<file path="src/rtl/mul_issue_wb.sv">
// Issue/writeback adapter around the iterative multiplier: accepts M-extension
// multiply requests, starts the multiplier, and returns the selected product half.
// Optional result cache enabled by defining MUL_RESULT_CACHE_EN.
module mul_issue_wb #(
  parameter int XLEN  = 32,
  parameter int TAG_W = 5
) (
  input  logic             clk,
  input  logic             rst,
  input  logic             req_valid,
  output logic             req_ready,
  input  logic [1:0]       req_op,
  input  logic [XLEN-1:0]  req_rs1,
  input  logic [XLEN-1:0]  req_rs2,
  input  logic [TAG_W-1:0] req_tag,
  input  logic             flush,
  input  logic             mul_inready,
  output logic             mul_invalid,
  output logic             mul_flush,
  output logic [1:0]       mul_signed,
  output logic [XLEN-1:0]  mul_multiplicand,
  output logic [XLEN-1:0]  mul_multiplier,
  input  logic             mul_outvalid,
  input  logic [XLEN-1:0]  mul_result_hi,
  input  logic [XLEN-1:0]  mul_result_lo,
  output logic             wb_valid,
  input  logic             wb_ready,
  output logic [XLEN-1:0]  wb_data,
  output logic [TAG_W-1:0] wb_tag,
  output logic [1:0]       dbg_state
);

  // Handshake rule for both ports: a transfer happens on a rising edge where
  // valid and ready are both 1; a valid payload stays stable until then.

  typedef enum logic [1:0] {
    S_IDLE  = 2'd0,
    S_ISSUE = 2'd1,
    S_WAIT  = 2'd2,
    S_RESP  = 2'd3
  } state_t;

  localparam logic [1:0] OP_MUL = 2'b00;

  state_t state_q, state_d;
  logic   op_is_mul_q;
  logic   accept;
  logic   capture_res;
  logic   hit;
  logic [XLEN-1:0] hit_data;

  function automatic logic [1:0] sign_of(input logic [1:0] op);
    case (op)
      2'b10:   sign_of = 2'b10;
      2'b11:   sign_of = 2'b00;
      default: sign_of = 2'b11;
    endcase
  endfunction

`ifdef MUL_RESULT_CACHE_EN
  logic            cache_valid;
  logic [XLEN-1:0] cache_rs1;
  logic [XLEN-1:0] cache_rs2;
  logic [1:0]      cache_signed;
  logic [XLEN-1:0] cache_hi;
  logic [XLEN-1:0] cache_lo;

  // The low half does not depend on signedness, so MUL hits regardless of it.
  assign hit = cache_valid && (req_rs1 == cache_rs1) && (req_rs2 == cache_rs2) &&
               ((req_op == OP_MUL) || (sign_of(req_op) == cache_signed));
  assign hit_data = (req_op == OP_MUL) ? cache_lo : cache_hi;

  always_ff @(posedge clk or negedge rst) begin
    if (!rst) begin
      cache_valid  <= 1'b0;
      cache_rs1    <= '0;
      cache_rs2    <= '0;
      cache_signed <= 2'b00;
      cache_hi     <= '0;
      cache_lo     <= '0;
    end else if (flush) begin
      cache_valid <= 1'b0;
    end else if (capture_res) begin
      cache_valid  <= 1'b1;
      cache_rs1    <= mul_multiplicand;
      cache_rs2    <= mul_multiplier;
      cache_signed <= mul_signed;
      cache_hi     <= mul_result_hi;
      cache_lo     <= mul_result_lo;
    end
  end
`else
  assign hit      = 1'b0;
  assign hit_data = '0;
`endif

  always_comb begin
    state_d     = state_q;
    req_ready   = 1'b0;
    mul_invalid = 1'b0;
    mul_flush   = 1'b0;
    accept      = 1'b0;
    capture_res = 1'b0;

    case (state_q)
      S_IDLE:  req_ready = !flush;
      S_ISSUE: mul_invalid = mul_inready && !flush;
      S_RESP:  req_ready = wb_ready && !flush;
      default: ;
    endcase

    accept      = req_valid && req_ready;
    mul_flush   = flush && ((state_q == S_ISSUE) || (state_q == S_WAIT));
    capture_res = (state_q == S_WAIT) && mul_outvalid && !flush;

    if (flush) begin
      state_d = S_IDLE;
    end else begin
      case (state_q)
        S_IDLE:  if (accept) state_d = hit ? S_RESP : S_ISSUE;
        S_ISSUE: if (mul_invalid) state_d = S_WAIT;
        S_WAIT:  if (mul_outvalid) state_d = S_RESP;
        S_RESP: begin
          if (accept)        state_d = hit ? S_RESP : S_ISSUE;
          else if (wb_ready) state_d = S_IDLE;
        end
        default: state_d = S_IDLE;
      endcase
    end
  end

  assign wb_valid  = (state_q == S_RESP);
  assign dbg_state = state_q;

  always_ff @(posedge clk or negedge rst) begin
    if (!rst) begin
      state_q          <= S_IDLE;
      op_is_mul_q      <= 1'b0;
      mul_signed       <= 2'b00;
      mul_multiplicand <= '0;
      mul_multiplier   <= '0;
      wb_tag           <= '0;
      wb_data          <= '0;
    end else begin
      state_q <= state_d;
      if (accept) begin
        op_is_mul_q      <= (req_op == OP_MUL);
        mul_signed       <= sign_of(req_op);
        mul_multiplicand <= req_rs1;
        mul_multiplier   <= req_rs2;
        wb_tag           <= req_tag;
        if (hit) wb_data <= hit_data;
      end
      if (capture_res) wb_data <= op_is_mul_q ? mul_result_lo : mul_result_hi;
    end
  end

endmodule
</file>
<file path="config.mk">
export PLATFORM = ihp-sg13g2
export DESIGN_NAME = mul_issue_wb
export DESIGN_NICKNAME = d
export VERILOG_FILES = /design/src/rtl/mul_issue_wb.sv
export SDC_FILE = /design/constraint.sdc
export NUM_CORES = 1
export LEC_CHECK = 0
export BUFFER_PORTS_ARGS = -buffer_cell sg13g2_buf_2
export CAP_MARGIN = 15
export CORE_MARGIN = 24
export CORE_UTILIZATION = 40
export DETAILED_ROUTE_END_ITERATION = 6
export PLACE_DENSITY_LB_ADDON = 0.25
export SLEW_MARGIN = 20
export SYNTH_ARGS = -nofsm -noshare
export SYNTH_HDL_FRONTEND = slang
export SYNTH_SLANG_ARGS = --single-unit
</file>
<file path="constraint.sdc">
create_clock -name clk -period 1.2 [get_ports clk]
set_input_delay 0.12 -clock clk [delete_from_list [all_inputs] [get_ports clk]]
set_output_delay 0.12 -clock clk [all_outputs]
set_load 0.05 [all_outputs]
</file>
==> Word-level counts from Yosys, hierarchy flattened <==
Index checks and enable logic that the tools add are counted.
{ "classes": {"shift": 0, "addsub": 0, "magnitude_cmp": 0, "n_eq_ne": 9, "div_mod_pow": 0, "n_bitwise": 0, "reduce_logical": 11, "mux": 12, "n_mul": 0} }
{ "ops": {"columns": ["cell", "count"], "rows": [
  ["32-bit two-way mux", 2],
  ["2-bit two-way mux", 6],
  ["3-bit != test (second input constant)", 3],
  ["2-bit equality test (second input constant)", 4],
  ["2-bit case mux with 4 select lines", 1],
  ["1-bit logical AND", 6],
  ["2-bit zero test", 2],
  ["4-bit by 2-bit != test with 1-bit output (second input constant)", 1],
  ["2-bit case mux with 2 select lines", 1],
  ["4-bit AND reduction", 1],
  ["2-bit by 1-bit equality test with 1-bit output (second input constant)", 1],
  ["1-bit case mux with 2 select lines", 1],
  ["1-bit zero test", 1],
  ["1-bit logical OR", 1],
  ["1-bit two-way mux", 1]
]} }
{ "totals": {"out_inout_bits": 109, "ram_bits": 0, "romBits": 0, "memories": 0, "ff_bits": 106, "latch_bits": 0, "wordCells": 39} }

==> Logic depth before layout (Yosys ltp) <==
Gate-level depths: netlist of run 1.
{ "logic_depth": {"ltp_word": 7, "mapped_depth": 6, "ltp_nobuf": 3} }

==> Worst setup path after synthesis of run 1 <==
Ideal clock, no wire load.
{ "synth_timing": {"kind": "reg2reg", "start": "register state_q[1] (netlist: dbg_state[1])", "end": "register wb_data[10]", "stages_incl_launch_ff": 5, "synth_period_minus_slack_ns": 1.251, "path_slack_ns": -0.051, "setup_time_ns": 0.123, "arrival_ns": 1.127, "path_cell_list": "dfrbpq_1 > inv_2 > nor4_2 > buf_8 > mux2_1"} }
{ "synth_via": {"elab_chain_cells": 3} }
{ "synth_lines": {"columns": ["item", "line", "source"], "rows": [
  ["from (decl)", "45", "state_t state_q, state_d;"],
  ["from (signal assigned)", "145", "state_q <= state_d;"],
  ["2-bit equality test", "114", "capture_res = (state_q == S_WAIT) && mul_outvalid && !flush;"],
  ["1-bit logical AND (2 in a row)", "114", null],
  ["to (signal assigned)", "152", "if (hit) wb_data <= hit_data;"],
  ["to (signal assigned)", "154", "if (capture_res) wb_data <= op_is_mul_q ? mul_result_lo : mul_result_hi;"],
  ["to (decl)", "28", "output logic [XLEN-1:0] wb_data,"]
]} }
Every way passes these cells.
A chain may end at the register's enable or synchronous reset.

==> Worst setup path after layout of run 1 <==
{ "layout_timing": {"start": "register state_q[0] (netlist: dbg_state[0])", "end": "register mul_multiplicand[5]"} }
{ "layout_via": {"elab_chain_cells": 3, "elab_cells_between_ends": 4} }
{ "layout_lines": {"columns": ["item", "line", "source"], "rows": [
  ["2-bit equality test or 2-bit zero test (tied branches)", "105", "case (state_q)"],
  ["1-bit case mux with 2 select lines *", "105", null],
  ["1-bit logical AND *", "112", "accept = req_valid && req_ready;"],
  ["to (signal assigned)", "149", "mul_multiplicand <= req_rs1;"],
  ["to (decl)", "21", "output logic [XLEN-1:0] mul_multiplicand,"]
]} }
Every way passes the cells marked *; elsewhere a longest branch is shown, timed or not.

==> results of run 1 <==
-- layer usage --
metal,vias to the layer above,part of all wire
Metal1,1770,-
Metal2,1504,0.53
Metal3,14,0.46
Metal4,0,0.0093
Metal5,-,0
-- final cells by class --
type	instances	area, µm²	area share
Clock inverter	6	32.7	0.00271
Timing Repair Buffer	329	3300	0.274
Inverter	3	18.1	0.00150
Multi-Input combinational cell	158	2700	0.224
Sequential cell	106	5200	0.431
Clock buffer	25	807	0.0670
-- power groups by stage --
stage / Clock (W) / Sequential, W / Combinational, W
after floorplan: 0 / 0.00818 / 0.000906
after global placement: 0 / 0.00651 / 0.00393
after detailed placement: 0 / 0.00654 / 0.00393
after CTS: 0.00318 / 0.00650 / 0.00399
after global routing: 0.00331 / 0.00658 / 0.00416
final: 0.00311 / 0.00649 / 0.00397
-- registers in the layout, summed over array words and instances (netlist names) --
register,cells
op_is_mul_q,1
mul_multiplier,32
mul_signed,2
wb_data,32
dbg_state,2
mul_multiplicand,32
wb_tag,5
-- worst paths after layout --
kind,depth (start not counted),endpoint,slack [ns]
worst min-delay path,2,wb_tag[4],0.01
min in group asynchronous,1,mul_multiplicand[13],0.09
max in group asynchronous,3,mul_multiplier[29],0.63
worst min register to register,1,mul_multiplicand[16],0.31
worst max-delay path,5,mul_multiplicand[5],0.08
worst max register to register,5,mul_multiplicand[5],0.08
-- timing repair --
| action | 4_1_cts | 5_1_grt |
|---|---|---|
| hold endpoints to repair | 16 | 14 |
| pin swaps | 0 | 1 |
| setup endpoints to repair | 8 | 27 |
| hold buffers | 16 | 14 |
| resized for setup | 2 | 2 |
-- cell families after synthesis --
logic type | Yosys count | synth area share
xor gates and xnor gates | 1 | 0.00176
AOI/OAI and AO/OA | 6 | 0.00705
and+or+nand+nor | 15 | 0.0183
buffers and inverters | 19 | 0.0417
DFF | 106 | 0.631
muxes | 136 | 0.300
-- worst max-delay path, stage by stage (launching register included) --
cell,delay [ns]
dfrbpq_2,0.22
nand3_1,0.13
a21oi_2,0.14
buf_16,0.11
buf_1,0.19
mux2_1,0.21
-- through the flow --
stage,worst slack [ns],instances
floorplan,0.0681,283
global placement,0.0630,565
detailed placement,-0.105,566
CTS,0.0278,613
global route,0.00771,627
finish,0.0809,627
-- layout by cell type, fill, tap and decap left out, drive strengths merged --
cell	Yosys	final
nor2	1	1
or2	2	2
mux2	136	136
nand2	2	2
dfrbpq	106	106
nor4	1	1
o21ai	1	1
a21o	1	1
xor2	1	1
nor3	1	1
nand2b	3	3
and2	2	2
dlygate4sd3	0	30
a21oi	4	4
inv	3	9
nand3	2	2
nand3b	1	1
buf	16	324
==> flow_metrics.env, run 1 <==
export IMPL_status="complete, but fails checks"
export IMPL_violations="fanout limit"
export IMPL_cts_tree="done"
export IMPL_coreArea_um2=20000
export IMPL_final_hold_viol_count=0
export IMPL_path_class="flop to flop"
export IMPL_start_kind="flop"
export IMPL_grt_pass1_wl_um=29800
export IMPL_synth_distinct_cells=22
export IMPL_syn_inst=283
export IMPL_slew_headroom=0.910
export IMPL_viasPerCell=5.24
export IMPL_fp_dieH_um=191
export IMPL_yosysSeqAreaShare=0.631
export IMPL_metal2_usage=0.177
export IMPL_antenna_found_initial=0
export IMPL_syn_area_um2=8230
export IMPL_whs_ns=0.0147
export IMPL_grt_pass1_vias=3839
export IMPL_worstHoldStart="req_tag[4]"
export IMPL_syn_nets=425
export IMPL_diodes=0
export IMPL_critPathArrivalTime_ns=1.29
export IMPL_peakVddDrop_mv=13.7
export IMPL_grt_max_degree=17
export IMPL_grt_util_metal3=0.126
export IMPL_wl_metal4_um=197
export IMPL_wl_metal2_um=11300
export IMPL_totalPowerFinal_w=0.0136
export IMPL_hold_path_class="input port to flop"
export IMPL_boundaryPins=251
export IMPL_p_sw_w=0.00388
export IMPL_setup_worst_path_start="dbg_state[0]"
export IMPL_clk_latency_ns=0.30
export IMPL_min_period_ns=1.12
export IMPL_vias=3288
export IMPL_grt_overflow=0
export IMPL_wirelength_um=21200
export IMPL_fin_setup_tns_ns=0
export IMPL_finalCritPeriodShare=0.933
export IMPL_area_growth_pct=46.5
export IMPL_seq_power_share=0.478
export IMPL_io_buffers=250
export IMPL_place_area_um2=10700
export IMPL_cts_setup_buffers=0
export IMPL_synth_top_area_frac=0.631
export IMPL_grt_usage=0.0749
export IMPL_yosys_warnings=1
export IMPL_avgSynthCellArea_um2=29.1
export IMPL_swShare=0.286
export IMPL_worstPathMaxFanout=8
export IMPL_nets=757
export IMPL_die_w_um=191
export IMPL_initial_core_util=0.411
export IMPL_hpwlAfterDp_um=17400
export IMPL_busiest_layer="Metal2"
export IMPL_final_area_um2=12100
export IMPL_synth_top_area_cell="dfrbpq_1"
export IMPL_clock_fmax_mhz=894
export IMPL_clockBufferDepth=2
export IMPL_htree_levels=4
export IMPL_metal4_usage=0.00184
export IMPL_setup_violations=0
export IMPL_nFillCells=963
export IMPL_finalMaxSlewViolations=0
export IMPL_yosys_top_cells_count="mux2_1, dfrbpq_1, buf_8, a21oi_1, buf_1"
export IMPL_synth_seq_cells=106
export IMPL_root_buffer="buf_8"
export IMPL_gp_congestion=0.626
export IMPL_r2r_start="dbg_state[0]"
export IMPL_route_detailed_drc=0
export IMPL_tap_cells=0
export IMPL_power_leakage_nw=610
export IMPL_intPower_w=0.00969
export IMPL_clock_skew_ns=0.00504
export IMPL_clk_pin_slew_ns=0.03
export IMPL_grt_setup_unrepaired="false"
export IMPL_first_pass_iters=4
export IMPL_post_drt_wl_per_cell_um=33.8
export IMPL_cts_sinks=106
export IMPL_cts_buffers=17
export IMPL_power_density_nw_per_um2=1130
export IMPL_worstMarginPinSlew_ns=0.227
export IMPL_max_cap_violations=0
export IMPL_synth_flop_cell="dfrbpq_1"
export IMPL_endpoint_kind="flop"
export IMPL_ys_top_cells_by_area="dfrbpq_1, mux2_1, buf_8"
export IMPL_wl_metal3_um=9750
export IMPL_dieArea_um2=36600
export IMPL_comb_power_share=0.292
export IMPL_crit_required_ns=1.37
export IMPL_fin_util=0.603
export IMPL_p_clk_frac=0.230
export IMPL_yosysMostFrequentCell="mux2_1"
export IMPL_drv_fanout=1
export IMPL_layout_drive_gt1_share=0.475
export IMPL_dr_first_iter_drc_count=119
export IMPL_std_cell_rows=37
export IMPL_ant_nets=0
Note: power is estimated with default switching activity, not from simulation.
==> inputs of run 2 (changes only) <==
--- a/config.mk
+++ b/config.mk
@@ -11,6 +11,7 @@
 export CORE_UTILIZATION = 40
 export DETAILED_ROUTE_END_ITERATION = 6
 export PLACE_DENSITY_LB_ADDON = 0.25
+export SETUP_SLACK_MARGIN = 0.2
 export SLEW_MARGIN = 20
 export SYNTH_ARGS = -nofsm -noshare
 export SYNTH_HDL_FRONTEND = slang
==> run 2 against run 1 <==
Against the previous run:
- the flow still finishes with violations (fanout limit)
- hold slack better by 0.0013 ns
- flip-flop and latch count stayed put
- die area stayed put
- utilization is 4.7 points higher
- non-clock buffer count is 40 higher
- design area is 7.8% higher
- global-route usage is 0.12 points higher
- first-iteration DRC count is 5.0% higher
- critical endpoint is now wb_data[9]
==> flow_metrics.env, run 2 (same netlist as run 1, synthesis figures left out) <==
export IMPL_antenna_found_initial=0
export IMPL_ant_nets=0
export IMPL_dieArea_um2=36600
export IMPL_gp_congestion=0.620
export IMPL_critPathArrivalTime_ns=1.20
export IMPL_vias=3514
export IMPL_setup_violations=0
export IMPL_clock_fmax_mhz=978
export IMPL_crit_required_ns=1.37
export IMPL_root_buffer="buf_8"
export IMPL_htree_levels=4
export IMPL_hpwlAfterDp_um=17600
export IMPL_cts_tree="done"
export IMPL_dr_first_iter_drc_count=125
export IMPL_tap_cells=0
export IMPL_first_pass_iters=6
export IMPL_power_density_nw_per_um2=1060
export IMPL_cts_buffers=17
export IMPL_io_buffers=250
export IMPL_finalMaxSlewViolations=0
export IMPL_power_leakage_nw=582
export IMPL_grt_setup_unrepaired="true"
export IMPL_fin_util=0.650
export IMPL_wirelength_um=22100
export IMPL_start_kind="flop"
export IMPL_std_cell_rows=37
export IMPL_worstPathMaxFanout=6
export IMPL_grt_max_degree=17
export IMPL_violations="fanout limit"
export IMPL_fin_setup_tns_ns=0
export IMPL_post_drt_wl_per_cell_um=33.1
export IMPL_hold_path_class="input port to flop"
export IMPL_path_class="flop to flop"
export IMPL_viasPerCell=5.27
export IMPL_cts_sinks=106
export IMPL_endpoint_kind="flop"
export IMPL_coreArea_um2=20000
export IMPL_grt_overflow=0
export IMPL_clock_skew_ns=0.00367
export IMPL_max_cap_violations=0
export IMPL_layout_drive_gt1_share=0.469
export IMPL_whs_ns=0.0159
export IMPL_clockBufferDepth=2
export IMPL_worstMarginPinSlew_ns=0.234
export IMPL_peakVddDrop_mv=11.1
export IMPL_initial_core_util=0.411
export IMPL_dp_cells=568
export IMPL_die_w_um=191
export IMPL_route_detailed_drc=0
export IMPL_grt_pass1_wl_um=29700
export IMPL_fp_dieH_um=191
export IMPL_final_cells=667
export IMPL_boundaryPins=251
export IMPL_clk_latency_ns=0.29
export IMPL_pre_cts_slack_ns=0.0950
export IMPL_final_cell_mix="buf_2, mux2_1, dfrbpq_1, dlygate4sd3_1, buf_1"
export IMPL_grt_usage=0.0761
export IMPL_reg_top3="mul_multiplicand (32), mul_multiplier (32), wb_data (32)"
export IMPL_min_period_ns=1.02
export IMPL_slew_headroom=0.906
export IMPL_area_growth_pct=57.9
export IMPL_clk_pin_slew_ns=0.03
export IMPL_grt_pass1_vias=3799
export IMPL_final_hold_viol_count=0
export IMPL_nets=797
export IMPL_status="complete, but fails checks"
export IMPL_drv_fanout=1
export IMPL_fin_ws_ns=0.177
export IMPL_diodes=0
export IMPL_finalCritPeriodShare=0.852
export IMPL_layout_commonest_cell="buf_2"
-- run 2: final timing paths --
| path | endpoint | slack, ns | from | depth (start not counted) |
|---|---|---|---|---|
| worst max-delay path | wb_data[9] | 0.18 | dbg_state[0] | 5 |
| worst min-delay path | mul_multiplicand[17] | 0.02 | req_rs1[17] | 2 |
| max in group asynchronous | wb_data[20] | 0.66 | rst | 3 |
| min in group asynchronous | mul_multiplier[26] | 0.20 | rst | 2 |
| worst max register to register | wb_data[9] | 0.18 | dbg_state[0] | 5 |
| worst min register to register | mul_multiplicand[17] | 0.32 | mul_multiplicand[17] | 1 |
-- run 2: report_power, final --
group | switching, W | internal (W)
clock | 0.00101 | 0.00208
combinational | 0.00255 | 0.00159
sequential | 0.000345 | 0.00614
total | 0.00391 | 0.00982
-- run 2: per-layer routing --
layer | part of all wire | wire length (µm) | GRT usage
Metal2 | 0.53 | 11800 | 0.181
Metal3 | 0.46 | 10100 | 0.127
Metal4 | 0.011 | 242 | 0.00147
Metal5 | 0 | 0 | 0
-- run 2: final cells by class --
| class | instances | area, µm² |
|---|---|---|
| Timing Repair Buffer | 369 | 4220 |
| Sequential cell | 106 | 5200 |
| Clock inverter | 6 | 32.7 |
| Clock buffer | 25 | 807 |
| Inverter | 3 | 18.1 |
| Multi-Input combinational cell | 158 | 2720 |
| Fill cell | 892 | 7010 |
-- run 2: what timing repair did --
item                                    CTS  global route
hold buffers                             26            22
pin swaps                                 4             6
endpoints found under the hold margin    26            22
endpoints found under the setup margin   81            81
setup buffers                             3            17
resized for setup                        29            24
-- run 2: per-stage QoR --
step | instance area (µm²) | total power (W)
floorplan | 8400 | 0.00913
global placement | 10700 | 0.0104
detailed placement | 10700 | 0.0105
CTS | 12200 | 0.0137
global route | 13000 | 0.0142
finish | 13000 | 0.0137
-- run 2: critical path, stage by stage (launching register included) --
cell	delay (ns)
dfrbpq_2	0.20
buf_1	0.08
nor4_2	0.20
buf_8	0.16
buf_1	0.10
mux2_1	0.16
==> inputs of run 3 (changes only) <==
==> constraint.sdc (replaced) <==
create_clock -name clk -period 0.9 [get_ports clk]
set_input_delay 0.09 -clock clk [delete_from_list [all_inputs] [get_ports clk]]
set_output_delay 0.09 -clock clk [all_outputs]
set_load 0.05 [all_outputs]
==> run 3 against run 2 <==
Against the previous run:
- the run ends with fanout limit, setup timing unresolved
- sequential share of layout area down 6.7 points
- design area increased by 24%
- clock-buffer cell count increased by 1
- combinational power rose by 99%
- largest cell class is now buffers
==> flow_metrics.env, run 3 (same netlist as run 1, synthesis figures left out) <==
export IMPL_status="complete, but fails checks"
export IMPL_violations="fanout limit, setup timing"
export IMPL_dieArea_um2=36600
export IMPL_layout_commonest_cell="buf_2"
export IMPL_grt_pass1_vias=4208
export IMPL_boundaryPins=251
export IMPL_nFillCells=609
export IMPL_final_cell_mix="buf_2, mux2_1, buf_8, dfrbpq_2, buf_1"
export IMPL_fp_dieH_um=191
export IMPL_htree_levels=4
export IMPL_final_hold_viol_count=0
export IMPL_slew_headroom=0.931
export IMPL_wl_metal3_um=11500
export IMPL_cts_tree="done"
export IMPL_whs_ns=0.0326
export IMPL_clockBufferDepth=2
export IMPL_start_kind="flop"
export IMPL_finalMaxSlewViolations=0
export IMPL_wirelength_um=27900
export IMPL_std_cell_rows=37
export IMPL_clock_skew_ns=0.00667
export IMPL_root_buffer="buf_8"
export IMPL_grt_overflow=0
export IMPL_hold_path_class="input port to flop"
export IMPL_place_area_um2=10900
export IMPL_finalCritPeriodShare=1.17
export IMPL_wl_metal2_um=15900
export IMPL_vias=4064
export IMPL_ant_nets=0
export IMPL_dr_first_iter_drc_count=233
export IMPL_cts_buffers=17
export IMPL_diodes=0
export IMPL_final_area_um2=16200
export IMPL_grt_max_degree=17
export IMPL_final_cells=764
export IMPL_max_cap_violations=0
export IMPL_gp_congestion=0.622
export IMPL_grt_usage=0.0928
export IMPL_min_period_ns=1.05
export IMPL_endpoint_kind="output pin"
export IMPL_dp_cells=577
export IMPL_pre_cts_slack_ns=-0.190
export IMPL_cts_sinks=106
export IMPL_coreArea_um2=20000
export IMPL_worstPathMaxFanout=4
export IMPL_crit_required_ns=0.81
export IMPL_path_class="flop to output pin"
export IMPL_reg_top3="mul_multiplicand (32), mul_multiplier (32), wb_data (32)"
export IMPL_regArea_um2=5380
export IMPL_viasPerCell=5.32
export IMPL_drv_fanout=1
export IMPL_clk_pin_slew_ns=0.03
export IMPL_clk_latency_ns=0.30
export IMPL_setup_violations=110
export IMPL_hpwlAfterDp_um=18000
export IMPL_first_pass_iters=6
export IMPL_peakVddDrop_mv=25.5
export IMPL_initial_core_util=0.411
export IMPL_route_detailed_drc=0
export IMPL_io_buffers=250
export IMPL_wl_metal4_um=557
export IMPL_grt_setup_unrepaired="true"
export IMPL_nets=893
export IMPL_clock_fmax_mhz=949
export IMPL_worstMarginPinSlew_ns=0.172
export IMPL_power_leakage_nw=489
export IMPL_antenna_found_initial=0
export IMPL_die_w_um=191
export IMPL_tap_cells=0
export IMPL_critPathArrivalTime_ns=0.96
export IMPL_layout_drive_gt1_share=0.577
export IMPL_fin_ws_ns=-0.154
export IMPL_area_growth_pct=96.3
export IMPL_power_density_nw_per_um2=1340
export IMPL_grt_pass1_wl_um=36600
export IMPL_post_drt_wl_per_cell_um=36.6
export IMPL_multi_input_area_um2=2730
==> run 3: cell types whose count changed in the layout (fill, tap and decap cells not counted), moves of 21 or more <==
cell           delta
buf_8           +117
buf_2           -100
dfrbpq_1         -99
dfrbpq_2         +99
buf_1            +49
dlygate4sd3_1    +21
==> run 3: final cells by class <==
| cell class | instances | area share |
|---|---|---|
| clock buffer | 26 | 0.0504 |
| sequential | 106 | 0.333 |
| inverter | 3 | 0.00112 |
| clock inverter | 6 | 0.00202 |
| multi-input combinational | 158 | 0.169 |
| timing repair buffer | 465 | 0.445 |
==> run 3: where the power goes <==
part	total, W	internal [W]	switching [W]
Sequential	0.00926	0.00848	0.000784
Clock	0.00421	0.00279	0.00142
Combinational	0.00825	0.00447	0.00378
Total	0.0217	0.0157	0.00599
==> run 3: worst max-delay path, stage by stage (launching register included) <==
cell      delay (ns)
dfrbpq_2        0.20
buf_8           0.08
buf_16          0.07
buf_1           0.10
and2_1          0.13
buf_8           0.10
==> run 3: path summary, 6_finish.rpt <==
kind | from | to | slack, ns | cells past startpoint
worst max-delay path | dbg_state[0] | wb_valid | -0.15 | 5
max in group asynchronous | rst | wb_data[7] | 0.52 | 3
min in group asynchronous | rst | mul_multiplier[1] | 0.05 | 1
worst min-delay path | req_op[0] | op_is_mul_q | 0.03 | 3
worst min register to register | mul_multiplicand[3] | mul_multiplicand[3] | 0.33 | 1
worst max register to register | dbg_state[0] | wb_data[31] | -0.14 | 7
==> run 3: layer usage <==
metal | up-vias | GRT usage | part of all wire
Metal1 | 2046 | - | -
Metal2 | 1942 | 0.240 | 0.57
Metal3 | 76 | 0.142 | 0.41
Metal4 | 0 | 0 | 0.020
Metal5 | - | 0 | 0
==> run 3: what timing repair did <==
action                                 CTS  global route
setup buffers                           15            71
gates resized for setup                361            23
hold buffers                            69             0
setup endpoints to repair              215           210
pin swaps                                5             5
endpoints found under the hold margin   69             0
==> run 3: stage by stage <==
stage / utilization / power (W) / TNS [ns]
3_3_place_gp: 0.547 / 0.0140 / -11.32
6_report: 0.808 / 0.0217 / -10.16
3_5_place_dp: 0.547 / 0.0141 / -12.93
2_1_floorplan: - / 0.0122 / -21.13
4_1_cts: 0.775 / 0.0211 / -8.03
5_1_grt: 0.808 / 0.0224 / -15.89
